===== src/rtl/hex_scan_display.sv =====
// hex_scan_display: time-multiplexed hexadecimal seven-segment driver.
// Scans DIGITS common-anode digits from one active-low segment bus, with
// per-digit blanking, leading-zero suppression, a dark dead cycle at the start
// of every digit slot and optional frame-synchronous (tear-free) loading.
module hex_scan_display #(
   parameter int DIGITS    = 4,
   parameter int SCAN_DIV  = 50000,
   parameter bit SYNC_LOAD = 1'b1
) (
   input  logic                  clk,
   input  logic                  rst_n,
   input  logic                  load,
   input  logic [4*DIGITS-1:0]   value,
   input  logic [DIGITS-1:0]     blank_mask,
   input  logic                  lz_suppress,
   input  logic                  on,
   output logic [6:0]            seg_out,
   output logic [DIGITS-1:0]     an_out,
   output logic                  frame_start,
   output logic                  pending
);

   localparam int CW = (SCAN_DIV > 1) ? $clog2(SCAN_DIV) : 1;
   localparam int IW = (DIGITS > 1) ? $clog2(DIGITS) : 1;
   localparam logic [CW-1:0] CNT_LAST = CW'(SCAN_DIV - 1);
   localparam logic [IW-1:0] IDX_LAST = IW'(DIGITS - 1);

   // Scan position
   logic [CW-1:0] cnt_q, cnt_d;
   logic [IW-1:0] idx_q, idx_d;
   logic          slot_end;
   logic          wrap;

   // Display shadow and pending buffer
   logic [4*DIGITS-1:0] val_sh_q, val_sh_d;
   logic [DIGITS-1:0]   blank_sh_q, blank_sh_d;
   logic [4*DIGITS-1:0] val_pb_q, val_pb_d;
   logic [DIGITS-1:0]   blank_pb_q, blank_pb_d;
   logic                pend_q, pend_d;

   // Output register
   logic [6:0]        seg_q;
   logic [DIGITS-1:0] an_q;
   logic              frame_start_q;

   // Per-digit decode helpers
   logic [3:0]        digit     [DIGITS];
   logic [DIGITS-1:0] zero_from;   // digits DIGITS-1 down to i are all zero
   logic [DIGITS-1:0] dark;
   logic [DIGITS-1:0] an_sel;

   assign slot_end = (cnt_q == CNT_LAST);
   assign wrap     = slot_end && (idx_q == IDX_LAST);

   // Active-low gfedcba pattern for one hex nibble
   function automatic logic [6:0] seg7(input logic [3:0] h);
      case (h)
         4'h0:    seg7 = 7'b1000000;
         4'h1:    seg7 = 7'b1111001;
         4'h2:    seg7 = 7'b0100100;
         4'h3:    seg7 = 7'b0110000;
         4'h4:    seg7 = 7'b0011001;
         4'h5:    seg7 = 7'b0010010;
         4'h6:    seg7 = 7'b0000010;
         4'h7:    seg7 = 7'b1111000;
         4'h8:    seg7 = 7'b0000000;
         4'h9:    seg7 = 7'b0010000;
         4'hA:    seg7 = 7'b0001000;
         4'hB:    seg7 = 7'b0000011;
         4'hC:    seg7 = 7'b1000110;
         4'hD:    seg7 = 7'b0100001;
         4'hE:    seg7 = 7'b0000110;
         default: seg7 = 7'b0001110;
      endcase
   endfunction

   // Prescaler and digit index advance
   always_comb begin
      cnt_d = slot_end ? '0 : cnt_q + 1'b1;
      idx_d = idx_q;
      if (slot_end) begin
         idx_d = (idx_q == IDX_LAST) ? '0 : idx_q + 1'b1;
      end
   end

   // Load path: direct shadow write, or buffered until the frame wrap.
   // A load on the wrap edge itself goes straight to the shadow and drops
   // whatever was pending.
   always_comb begin
      val_sh_d   = val_sh_q;
      blank_sh_d = blank_sh_q;
      val_pb_d   = val_pb_q;
      blank_pb_d = blank_pb_q;
      pend_d     = pend_q;
      if (!SYNC_LOAD) begin
         if (load) begin
            val_sh_d   = value;
            blank_sh_d = blank_mask;
         end
      end else if (load && wrap) begin
         val_sh_d   = value;
         blank_sh_d = blank_mask;
         pend_d     = 1'b0;
      end else if (load) begin
         val_pb_d   = value;
         blank_pb_d = blank_mask;
         pend_d     = 1'b1;
      end else if (wrap && pend_q) begin
         val_sh_d   = val_pb_q;
         blank_sh_d = blank_pb_q;
         pend_d     = 1'b0;
      end
   end

   // Per-digit value, zero-run, dark flag and anode select
   for (genvar gi = 0; gi < DIGITS; gi++) begin : g_digit
      assign digit[gi] = val_sh_q[4*gi +: 4];
      if (gi == DIGITS - 1) begin : g_top
         assign zero_from[gi] = (digit[gi] == 4'h0);
      end else begin : g_lower
         assign zero_from[gi] = zero_from[gi+1] && (digit[gi] == 4'h0);
      end
      if (gi == 0) begin : g_lsd
         // The rightmost digit always shows, so a zero value reads "0".
         assign dark[gi] = blank_sh_q[gi];
      end else begin : g_upper
         assign dark[gi] = blank_sh_q[gi] || (lz_suppress && zero_from[gi]);
      end
      assign an_sel[gi] = (idx_q != IW'(gi));
   end

   // Scan and load state registers
   always_ff @(posedge clk or negedge rst_n) begin
      if (!rst_n) begin
         cnt_q      <= '0;
         idx_q      <= '0;
         val_sh_q   <= '0;
         blank_sh_q <= '0;
         val_pb_q   <= '0;
         blank_pb_q <= '0;
         pend_q     <= 1'b0;
      end else begin
         cnt_q      <= cnt_d;
         idx_q      <= idx_d;
         val_sh_q   <= val_sh_d;
         blank_sh_q <= blank_sh_d;
         val_pb_q   <= val_pb_d;
         blank_pb_q <= blank_pb_d;
         pend_q     <= pend_d;
      end
   end

   // Output register: first cycle of each slot is dead to avoid ghosting
   always_ff @(posedge clk or negedge rst_n) begin
      if (!rst_n) begin
         seg_q         <= 7'h7F;
         an_q          <= '1;
         frame_start_q <= 1'b0;
      end else begin
         frame_start_q <= wrap;
         if (!on || (cnt_q == '0)) begin
            seg_q <= 7'h7F;
            an_q  <= '1;
         end else begin
            an_q  <= an_sel;
            seg_q <= dark[idx_q] ? 7'h7F : seg7(digit[idx_q]);
         end
      end
   end

   assign seg_out     = seg_q;
   assign an_out      = an_q;
   assign frame_start = frame_start_q;
   assign pending     = pend_q;

endmodule


===== config.mk =====
export PLATFORM = ihp-sg13g2
export DESIGN_NAME = hex_scan_display
export DESIGN_NICKNAME = d
export VERILOG_FILES = /design/src/rtl/hex_scan_display.sv
export SDC_FILE = /design/constraint.sdc
export NUM_CORES = 1
export LEC_CHECK = 0
export BUFFER_PORTS_ARGS = -buffer_cell sg13g2_buf_2
export CORE_UTILIZATION = 40
export CTS_CLUSTER_SIZE = 6
export DETAILED_ROUTE_END_ITERATION = 16
export PLACE_DENSITY_LB_ADDON = 0.12
export SLEW_MARGIN = 5
export SYNTH_ARGS = -nofsm -noshare
export SYNTH_HDL_FRONTEND = slang
export SYNTH_SLANG_ARGS = --single-unit

===== constraint.sdc =====
create_clock -name clk -period 1.2 [get_ports clk]
set_input_delay 0.18 -clock clk [delete_from_list [all_inputs] [get_ports clk]]
set_output_delay 0.18 -clock clk [all_outputs]
set_load 0.01 [all_outputs]

==> results of run 1 <==
[synth_stat cells, drive strengths merged]
library cell	n	share of area
inv	19	0.017
nand2	32	0.038
mux4	5	0.031
nand3b	1	0.0021
a221oi	4	0.0094
or2	3	0.0047
xnor2	14	0.033
dfrbpq	71	0.56
xor2	5	0.012
and4	4	0.0094
and2	22	0.032
nor2b	3	0.0044
a21oi	25	0.037
or4	3	0.0071
nand2b	2	0.0029
mux2	20	0.059
nor2	16	0.019
nor3	5	0.0074
or3	1	0.0021
o21ai	29	0.043
nor4	6	0.012
nand3	6	0.0088
nand4	8	0.014
buf	19	0.031
[cells by family after synthesis]
group,Yosys count,synth area share
xor gates and xnor gates,19,0.0447
AOI/OAI and AO/OA,58,0.0889
DFF,71,0.564
and+or+nand+nor,112,0.164
muxes,25,0.0898
buffers and inverters,38,0.0483
[placed cells by master, fill, tap and decap left out, drive strengths merged]
cell and count:
buf 143, dfrbpq 71, nand2 32, o21ai 29, inv 28, a21oi 25, and2 22, mux2 20
nor2 16, xnor2 14, nand4 8, nand3 6, nor4 6, mux4 5, nor3 5, xor2 5
a221oi 4, and4 4, or4 3, or2 3, nor2b 3, nand2b 2, or3 1, nand3b 1
[cell type report]
cell class              count  share of cell area
clock buffers              23              0.0550
clock inverters             9             0.00619
inverters                  19              0.0131
multi-input cells         214               0.308
flip-flops and latches     71               0.440
repair buffers            120               0.178
[worst min-delay path by stage]
stage	to	start	cells after the start	slack, ns
after global placement	blank_sh_q[0]$_DFFE_PN0P_	blank_sh_q[0]$_DFFE_PN0P_	2	0.28
after CTS	val_pb_q[10]$_DFFE_PN0P_	value[10]	2	0.02
after detailed placement	blank_sh_q[3]$_DFFE_PN0P_	blank_sh_q[3]$_DFFE_PN0P_	2	0.28
after floorplan	blank_sh_q[2]$_DFFE_PN0P_	blank_sh_q[2]$_DFFE_PN0P_	2	0.26
final	val_pb_q[10]$_DFFE_PN0P_	value[10]	2	0.04
after global routing	val_pb_q[14]$_DFFE_PN0P_	value[14]	2	0.005
[stage by stage]
step                worst slack [ns]  std cells  TNS [ns]   util
floorplan                     -0.121        323     -2.41      -
global placement              -0.115        416     -3.36  0.472
detailed placement            -0.158        416     -3.64  0.472
CTS                           -0.178        451     -3.93  0.522
global route                  -0.237        456     -7.69  0.529
finish                        -0.174        456     -4.11  0.529
[flip-flops by register name (all words and copies together) (netlist names), 2 cells and up]
| name | flops |
|---|---|
| an_out | 4 |
| blank_pb_q | 4 |
| blank_sh_q | 4 |
| cnt_q | 16 |
| idx_q | 2 |
| seg_out | 7 |
| val_pb_q | 16 |
| val_sh_q | 16 |
[worst max-delay path, stage by stage, from the launching register on]
cell and delay (ns):
dfrbpq_2 0.18, or4_1 0.21, or2_2 0.14, or4_1 0.19
o21ai_1 0.16, buf_8 0.14, buf_1 0.08, mux2_1 0.16
[routing by layer]
| layer | up-vias | routed length (um) |
|---|---|---|
| Metal2 | 1180 | 5260 |
| Metal4 | 0 | 51 |
| Metal3 | 11 | 5010 |
| Metal1 | 1429 | - |
| Metal5 | - | 0 |
[timing repair]
action | in CTS | in global routing
gates resized for setup | 24 | 14
setup buffers | 3 | 7
setup endpoints to repair | 45 | 59
hold endpoints to repair | 0 | 0
gates cloned | 0 | 0
pin swaps | 18 | 9
[where the power goes]
part	switching [mW]	internal (mW)	total (mW)
clock	0.676	1.08	1.76
sequential	0.0227	3.24	3.26
combinational	0.104	0.122	0.226
==> reports/results.tsv, run 1 <==
stage	metric	value	unit
placed_design	GPL Wtd Cong	0.477	
sta	Hold Fails Final Rpt	0	
sta	worst slew margin relative to its limit	0.915	
global_route	Metal3 usage	0.0995	
sta	Layout Skew	0.00764	ns
floorplanning	die height	159	um
pwr	total power	5.25	mW
floorplanning	tap cell count	0	
finish	filler cell count	864	
synth	Seq/Total Area, Yosys	0.564	
finish	number of diodes	0	
global_route	largest net degree at the start of global routing	17	
finish	multi-input logic area	2440	um2
synth	flops & latches, synth	71	
synth	synthesized area	6170	um2
sta	Worst-Margin Slew	0.212	ns
detailed_routing	via count	2620	
clock_network	# clock sinks	71	
floorplanning	num rows	32	
setup_path	Crit. End Element	flip-flop	
global_route	GRT busiest layer	Metal2	
synth	cell count after synthesis	323	
sta	Tcrit/Tclk final	1.15	
worst_hold_path	worst hold path type	primary input to flip-flop	
finish	synthesis-to-layout area growth	28.5	%
sta	post-route minimum period	1.37	ns
setup_path	R2R cell count	7	
clock_network	CTS Buf Count	17	
floorplanning	area of the core	15000	um2
detailed_routing	DRT iter0 DRCs	171	
pwr	Worst VDD drop	8.86	mV
global_route	Metal4 Resource Use GR	0	
detailed_routing	DR vias/cell	5.75	
run	Max Cap Viol	0	
detailed_routing	post-route ant nets	0	
clock_network	Clock Tree Buf Depth	2	
placed_design	Cell Area, Placed	7080	um2
placed_design	DP HPWL	7880	um
clock_network	clock latency on the worst-skew pair	0.34	ns
placed_design	Port Buffers	37	
sta	RSZ-0062 raised after global routing	true	
setup_path	flop-to-flop setup slack	-0.17	ns
global_route	first-pass GRT wire length	17000	um
sta	Final Setup Violations	37	
synth	count of different cell masters after synthesis	28	
clock_network	Hold-fix buffers, CTS	0	
setup_path	crit path launch	cnt_q[7]$_DFF_PN0_	
setup_path	Worst Setup Start Kind	flip-flop	
sta	Fmax achieved	728	MHz
synth	Yosys warning total	1	
pwr	pwr dens	663	nW/um2
floorplanning	Horiz. Die Dim	159	um
detailed_routing	drt wl/cell	22.6	um
global_route	number of global-route vias before repair	2888	
finish	register area	3480	um2
synth	net count after synthesis	348	
outcome	status	complete, but fails checks	
sta	Hold WS	0.0354	ns
clock_network	clock root cell	buf_4	
floorplanning	starting density of the core	0.412	
global_route	initial antenna violation count	0	
floorplanning	Die Area	25300	um2
global_route	global route overflow	0	
detailed_routing	drt pass-1 iters	4	
setup_path	R2R Path Start	cnt_q[7]$_DFF_PN0_	
finish	Nets	468	
setup_path	crit path max fanout	7	
pwr	Leak Pwr	489	nW
global_route	Metal2 global-route usage	0.138	
clock_network	TritonCTS clock tree	built	
sta	final worst setup slack	-0.174	ns
setup_path	Critical Path Sink	val_pb_q[15]$_DFFE_PN0P_	
detailed_routing	drt drc	0	
floorplanning	I/O pin count	38	
detailed_routing	WL final	10300	um
setup_path	critical path class	flip-flop to flip-flop	
outcome	violated checks	max-fanout violations, negative setup slack	
clock_network	H-tree depth	4	
finish	Finished Cell Area	7920	um2
finish	share of layout cells above drive strength 1	0.235	
global_route	total track usage	0.0582	
sta	max-fanout violation count	1	
synth	average size of a mapped cell	19.1	um2
setup_path	Critical Path AT	1.60	ns
setup_path	CP required	1.42	ns
setup_path	capturing point of the worst reg2reg path	val_pb_q[15]$_DFFE_PN0P_	
clock_network	Reg clk slew, reported paths	0.03	ns
sta	Slew Viols, Final	0	
No activity file was read; power rests on OpenSTA's default activity.
==> run 2: changes to the inputs <==
Clock period 1.2 ns to 1.38 ns, I/O delays scaled along.
==> run 2 against run 1 <==
The flow still finishes with violations (max-fanout violations, negative setup slack). Via count shrank 3.9%. Clock power shrank 17%. Final cell count shrank 5.3%. Highest routed layer unchanged. Fmax shrank 3.8%. Hold slack gained 0.038 ns. Core utilization shrank 3.4 points. Register-to-register slack gained 0.13 ns. Clock skew shrank 0.0022 ns.
==> reports/results.tsv, run 2 (synthesized netlist as in run 1, its figures left out) <==
stage	metric	value	unit	change
detailed_routing	drt wl/cell	23.1	um	+2.3%
detailed_routing	via count	2518		-3.9%
global_route	number of global-route vias before repair	2811		-2.7%
detailed_routing	drt drc	0		unchanged
worst_hold_path	WHS Path Cells	2		unchanged
finish	share of layout cells above drive strength 1	0.164		-0.0703
outcome	violated checks	max-fanout violations, negative setup slack		
setup_path	critical path class	flip-flop to flip-flop		
finish	commonest cells after routing, fill and taps aside	71 x dfrbpq_1, 50 x buf_1, 40 x buf_2, 32 x nand2_1, 29 x o21ai_1		
setup_path	R2R Path Start	cnt_q[7]$_DFF_PN0_		
pwr	pwr dens	607	nW/um2	-8.5%
floorplanning	area of the core	15000	um2	unchanged
setup_path	R2R cell count	7		unchanged
sta	Final Setup Violations	19		-49%
detailed_routing	drt pass-1 iters	4		unchanged
detailed_routing	DRT iter0 DRCs	116		-32%
placed_design	DP HPWL	7680	um	-2.5%
setup_path	Crit-path slowest cell	or4_1		
floorplanning	I/O pin count	38		unchanged
setup_path	capturing point of the worst reg2reg path	val_pb_q[14]$_DFFE_PN0P_		
placed_design	Cell Area, Placed	6820	um2	-3.6%
finish	post-layout util	0.495		-0.0340
setup_path	Worst Setup Start Kind	flip-flop		
setup_path	Critical Path AT	1.64	ns	+0.04 ns
sta	Slew Viols, Final	0		unchanged
detailed_routing	WL final	10000	um	-3.1%
sta	Hold WS	0.0730	ns	+0.0376 ns
finish	register area	3480	um2	-0.16%
placed_design	GPL Wtd Cong	0.474		-0.65%
worst_hold_path	worst hold path type	primary input to flip-flop		
setup_path	Crit. End Element	flip-flop		
floorplanning	Die Area	25300	um2	unchanged
sta	Layout Skew	0.00541	ns	-0.00223 ns
finish	multi-input logic area	2390	um2	-1.9%
finish	Top Registers	cnt_q (16), val_pb_q (16), val_sh_q (16)		
sta	final worst setup slack	-0.0485	ns	+0.126 ns
clock_network	clock root cell	buf_4		
global_route	largest net degree at the start of global routing	17		unchanged
sta	RSZ-0062 raised after global routing	true		
finish	Layout Cells excl Fill	432		-5.3%
floorplanning	starting density of the core	0.412		unchanged
global_route	global route overflow	0		unchanged
floorplanning	num rows	32		unchanged
floorplanning	die height	159	um	unchanged
placed_design	Port Buffers	37		unchanged
finish	filler cell count	895		+3.6%
global_route	total track usage	0.0571		-0.00108
detailed_routing	post-route ant nets	0		unchanged
setup_path	flop-to-flop setup slack	-0.05	ns	+0.13 ns
sta	Worst-Margin Slew	0.230	ns	+0.0178 ns
finish	number of diodes	0		unchanged
worst_hold_path	Worst Hold End	val_pb_q[10]$_DFFE_PN0P_		
sta	setup TNS	-0.715	ns	+3.40 ns
run	Max Cap Viol	0		unchanged
floorplanning	tap cell count	0		unchanged
outcome	status	complete, but fails checks		
finish	synthesis-to-layout area growth	20.2	%	
global_route	first-pass GRT wire length	16600	um	-1.9%
worst_hold_path	Hold Crit Start	value[10]		
pwr	Leak Pwr	511	nW	+4.4%
setup_path	CP top delay family	simple AND/OR/NAND/NOR gates		
sta	Fmax achieved	700	MHz	-3.8%
setup_path	CP required	1.59	ns	+0.17 ns
clock_network	Hold-fix buffers, CTS	0		unchanged
setup_path	slowest stage delay, CP	0.23	ns	+0.02 ns
sta	max-fanout violation count	1		unchanged
clock_network	TritonCTS clock tree	built		
pwr	total power	4.49	mW	-14%
clock_network	clock latency on the worst-skew pair	0.33	ns	about the same
floorplanning	Horiz. Die Dim	159	um	unchanged
finish	Nets	450		-3.8%
setup_path	critical path depth	7		unchanged
sta	post-route minimum period	1.43	ns	+0.0541 ns
finish	commonest non-fill, non-tap cell in the layout	dfrbpq_1		
clock_network	CTS Buf Count	17		unchanged
clock_network	Clock Tree Buf Depth	2		unchanged
setup_path	CP most frequent cell	or4_1		
setup_path	crit path cell chain	or4_1, or2_2, or4_1, o21ai_1, buf_8, buf_16, mux2_1		
placed_design	Placed Instances	396		-4.8%
sta	Tcrit/Tclk final	1.04		-0.110
sta	Hold Fails Final Rpt	0		unchanged
setup_path	worst path bufs/invs	2		unchanged
sta	worst slew margin relative to its limit	0.908		-0.00712
setup_path	crit path max fanout	8		+1
clock_network	Reg clk slew, reported paths	0.03	ns	about the same
clock_network	H-tree depth	4		unchanged
finish	Finished Cell Area	7410	um2	-6.4%
clock_network	# clock sinks	71		unchanged
pwr	Worst VDD drop	10.7	mV	+21%
placed_design	dpl ws	-0.0343	ns	+0.124 ns
global_route	initial antenna violation count	0		unchanged
detailed_routing	DR vias/cell	5.83		+1.4%
-- run 2: cell types whose count changed in the layout (fill, tap and decap cells not counted), moves of 2 or more --
cell | before | now
nor4_1 | 3 | 5
buf_8 | 28 | 20
buf_16 | 6 | 2
dfrbpq_2 | 3 | 0
buf_4 | 3 | 7
nor4_2 | 3 | 1
buf_2 | 56 | 40
dfrbpq_1 | 68 | 71
nand2_1 | 27 | 32
nand2_2 | 5 | 0
-- run 2: layout make-up --
class                           count  share of cell area
Clock inverter                      9             0.00661
Inverter                           19              0.0140
Multi-Input combinational cell    214               0.322
Timing Repair Buffer              102               0.135
Clock buffer                       17              0.0529
Sequential cell                    71               0.469
-- run 2: routing by layer --
metal	track usage	routed length, um	vias to the layer above
Metal1	-	-	1386
Metal2	0.135	5180	1122
Metal3	0.0977	4800	10
Metal4	0	21	0
Metal5	0	0	-
-- run 2: worst max-delay path by stage --
| stage | startpoint | end | slack, ns |
|---|---|---|---|
| after floorplan | cnt_q[4]$_DFF_PN0_ | blank_pb_q[0]$_DFFE_PN0P_ | 0.01 |
| after global placement | cnt_q[4]$_DFF_PN0_ | val_pb_q[13]$_DFFE_PN0P_ | 0.02 |
| after detailed placement | cnt_q[4]$_DFF_PN0_ | val_pb_q[14]$_DFFE_PN0P_ | -0.03 |
| after CTS | cnt_q[13]$_DFF_PN0_ | val_pb_q[5]$_DFFE_PN0P_ | -0.03 |
| after global routing | cnt_q[7]$_DFF_PN0_ | val_pb_q[12]$_DFFE_PN0P_ | -0.11 |
| final | cnt_q[7]$_DFF_PN0_ | val_pb_q[14]$_DFFE_PN0P_ | -0.05 |
-- run 2: repair_timing --
action	in CTS	in global routing
pin swaps	0	6
setup buffers	4	6
resized for setup	2	2
setup endpoints to repair	16	35
-- run 2: power by group --
group | total [mW] | switching (mW) | internal [mW]
Sequential | 2.84 | 0.0194 | 2.82
Clock | 1.46 | 0.566 | 0.892
Combinational | 0.198 | 0.0907 | 0.107
Total | 4.49 | 0.676 | 3.82
==> run 3: changes to the inputs <==
Settings changed: RECOVER_POWER from default to 25.
==> run 3 against run 2 <==
The run still ends with max-fanout violations, negative setup slack unresolved. Sequential cell count did not move. Routed wire length hardly changed. Total power decreased by 0.12%. Sequential share of layout area grew 0.23 points. Core utilization fell by 0.24 points. Critical path type unchanged. Critical endpoint unchanged.
==> reports/results.tsv, run 3 (synthesized netlist as in run 1, its figures left out) <==
stage	metric	value	unit	change
clock_network	CTS Buf Count	17		unchanged
clock_network	TritonCTS clock tree	built		
outcome	violated checks	max-fanout violations, negative setup slack		
floorplanning	area of the core	15000	um2	unchanged
placed_design	Cell Area, Placed	6820	um2	unchanged
finish	Layout Cells excl Fill	432		unchanged
worst_hold_path	WHS Path Cells	2		unchanged
detailed_routing	DR vias/cell	5.82		about the same
detailed_routing	WL final	10000	um	about the same
setup_path	critical path class	flip-flop to flip-flop		
global_route	number of global-route vias before repair	2811		unchanged
clock_network	H-tree depth	4		unchanged
worst_hold_path	worst hold path type	primary input to flip-flop		
setup_path	Crit. End Element	flip-flop		
finish	synthesis-to-layout area growth	19.6	%	
finish	commonest non-fill, non-tap cell in the layout	dfrbpq_1		
worst_hold_path	Worst Hold End	val_pb_q[10]$_DFFE_PN0P_		
setup_path	CP required	1.59	ns	about the same
sta	Tcrit/Tclk final	1.04		+0.00299
sta	post-route minimum period	1.43	ns	+0.00412 ns
finish	Finished Cell Area	7370	um2	-0.49%
worst_hold_path	Hold Crit Start	value[10]		
sta	Final Setup Violations	19		unchanged
placed_design	GPL Wtd Cong	0.474		unchanged
global_route	global route overflow	0		unchanged
finish	share of layout cells above drive strength 1	0.155		-0.00926
global_route	largest net degree at the start of global routing	17		unchanged
finish	post-layout util	0.492		-0.00242
sta	Worst-Margin Slew	0.241	ns	+0.0108 ns
setup_path	R2R Path Start	cnt_q[7]$_DFF_PN0_		
detailed_routing	drt drc	0		unchanged
floorplanning	Horiz. Die Dim	159	um	unchanged
floorplanning	Die Area	25300	um2	unchanged
placed_design	Port Buffers	37		unchanged
finish	Nets	450		unchanged
detailed_routing	via count	2516		-0.079%
detailed_routing	DRT iter0 DRCs	116		unchanged
sta	Fmax achieved	698	MHz	-0.29%
setup_path	flop-to-flop setup slack	-0.05	ns	about the same
placed_design	Placed Instances	396		unchanged
sta	RSZ-0062 raised after global routing	true		
sta	final worst setup slack	-0.0526	ns	-0.00412 ns
setup_path	crit path max fanout	8		unchanged
floorplanning	tap cell count	0		unchanged
floorplanning	num rows	32		unchanged
detailed_routing	post-route ant nets	0		unchanged
global_route	total track usage	0.0571		unchanged
sta	max-fanout violation count	1		unchanged
run	Max Cap Viol	0		unchanged
pwr	Leak Pwr	511	nW	about the same
setup_path	R2R cell count	7		unchanged
detailed_routing	drt wl/cell	23.2	um	about the same
clock_network	Clock Tree Buf Depth	2		unchanged
floorplanning	starting density of the core	0.412		unchanged
clock_network	Reg clk slew, reported paths	0.03	ns	about the same
finish	Top Registers	cnt_q (16), val_pb_q (16), val_sh_q (16)		
global_route	initial antenna violation count	0		unchanged
placed_design	DP HPWL	7680	um	unchanged
pwr	pwr dens	609	nW/um2	+0.37%
clock_network	clock latency on the worst-skew pair	0.33	ns	about the same
clock_network	Hold-fix buffers, CTS	0		unchanged
setup_path	capturing point of the worst reg2reg path	val_pb_q[14]$_DFFE_PN0P_		
sta	Hold WS	0.0729	ns	-0.000153 ns
setup_path	Worst Setup Start Kind	flip-flop		
setup_path	Critical Path AT	1.64	ns	about the same
finish	commonest cells after routing, fill and taps aside	71 x dfrbpq_1, 54 x buf_1, 38 x buf_2, 32 x nand2_1, 29 x o21ai_1		
sta	setup TNS	-0.763	ns	-0.0478 ns
global_route	first-pass GRT wire length	16600	um	unchanged
clock_network	# clock sinks	71		unchanged
sta	Slew Viols, Final	0		unchanged
sta	Layout Skew	0.00541	ns	+0.00000131 ns
finish	number of diodes	0		unchanged
clock_network	clock root cell	buf_4		
floorplanning	die height	159	um	unchanged
pwr	Worst VDD drop	8.86	mV	-17%
floorplanning	I/O pin count	38		unchanged
sta	Hold Fails Final Rpt	0		unchanged
outcome	status	complete, but fails checks		
sta	worst slew margin relative to its limit	0.904		-0.00431
detailed_routing	drt pass-1 iters	4		unchanged
==> run 3: changes by cell type in the layout (fill, tap and decap cells not counted) <==
cell / delta
buf_8: -2
buf_2: -2
buf_1: +4
==> run 3: area by class of cell <==
cell class                 instances  area (um2)
inverter                          19         103
timing repair buffer             102         962
clock buffer                      17         392
sequential                        71        3480
clock inverter                     9        49.0
fill                             900        7610
multi-input combinational        214        2390
==> run 3: critical path, stage by stage, from the launching register on <==
cell	delay, ns
dfrbpq_1	0.18
or4_1	0.21
or2_2	0.14
or4_1	0.23
o21ai_1	0.17
buf_8	0.14
buf_16	0.08
mux2_1	0.15
==> run 3: through the flow <==
step | power (mW) | setup WS (ns)
2_1_floorplan | 2.95 | 0.0130
3_3_place_gp | 3.05 | 0.0189
3_5_place_dp | 3.06 | -0.0343
4_1_cts | 4.53 | -0.0315
5_1_grt | 4.64 | -0.113
6_report | 4.49 | -0.0526
==> run 3: per-layer routing <==
metal   vias to the layer above  track usage  wire [um]
Metal5                        -            0          0
Metal3                       13       0.0977       4820
Metal4                        0            0         28
Metal1                     1386            -          -
Metal2                     1117        0.135       5160
==> run 3: worst max path at each step <==
stage / startpoint / to / slack, ns / cells after the start
2_1_floorplan: cnt_q[4]$_DFF_PN0_ / blank_pb_q[0]$_DFFE_PN0P_ / 0.01 / 6
5_1_grt: cnt_q[7]$_DFF_PN0_ / val_pb_q[12]$_DFFE_PN0P_ / -0.11 / 7
3_3_place_gp: cnt_q[4]$_DFF_PN0_ / val_pb_q[13]$_DFFE_PN0P_ / 0.02 / 7
3_5_place_dp: cnt_q[4]$_DFF_PN0_ / val_pb_q[14]$_DFFE_PN0P_ / -0.03 / 7
4_1_cts: cnt_q[13]$_DFF_PN0_ / val_pb_q[5]$_DFFE_PN0P_ / -0.03 / 7
6_report: cnt_q[7]$_DFF_PN0_ / val_pb_q[14]$_DFFE_PN0P_ / -0.05 / 7
==> run 3: timing repair <==
item	in CTS	in global routing
pin swaps	0	6
resized for setup	2	2
setup endpoints to repair	16	35
setup buffers	4	6
==> run 3: where the power goes <==
part	switching, mW	total, mW	internal, mW
clock network	0.566	1.46	0.892
logic	0.0905	0.192	0.102
registers	0.0194	2.84	2.82
total	0.676	4.49	3.81
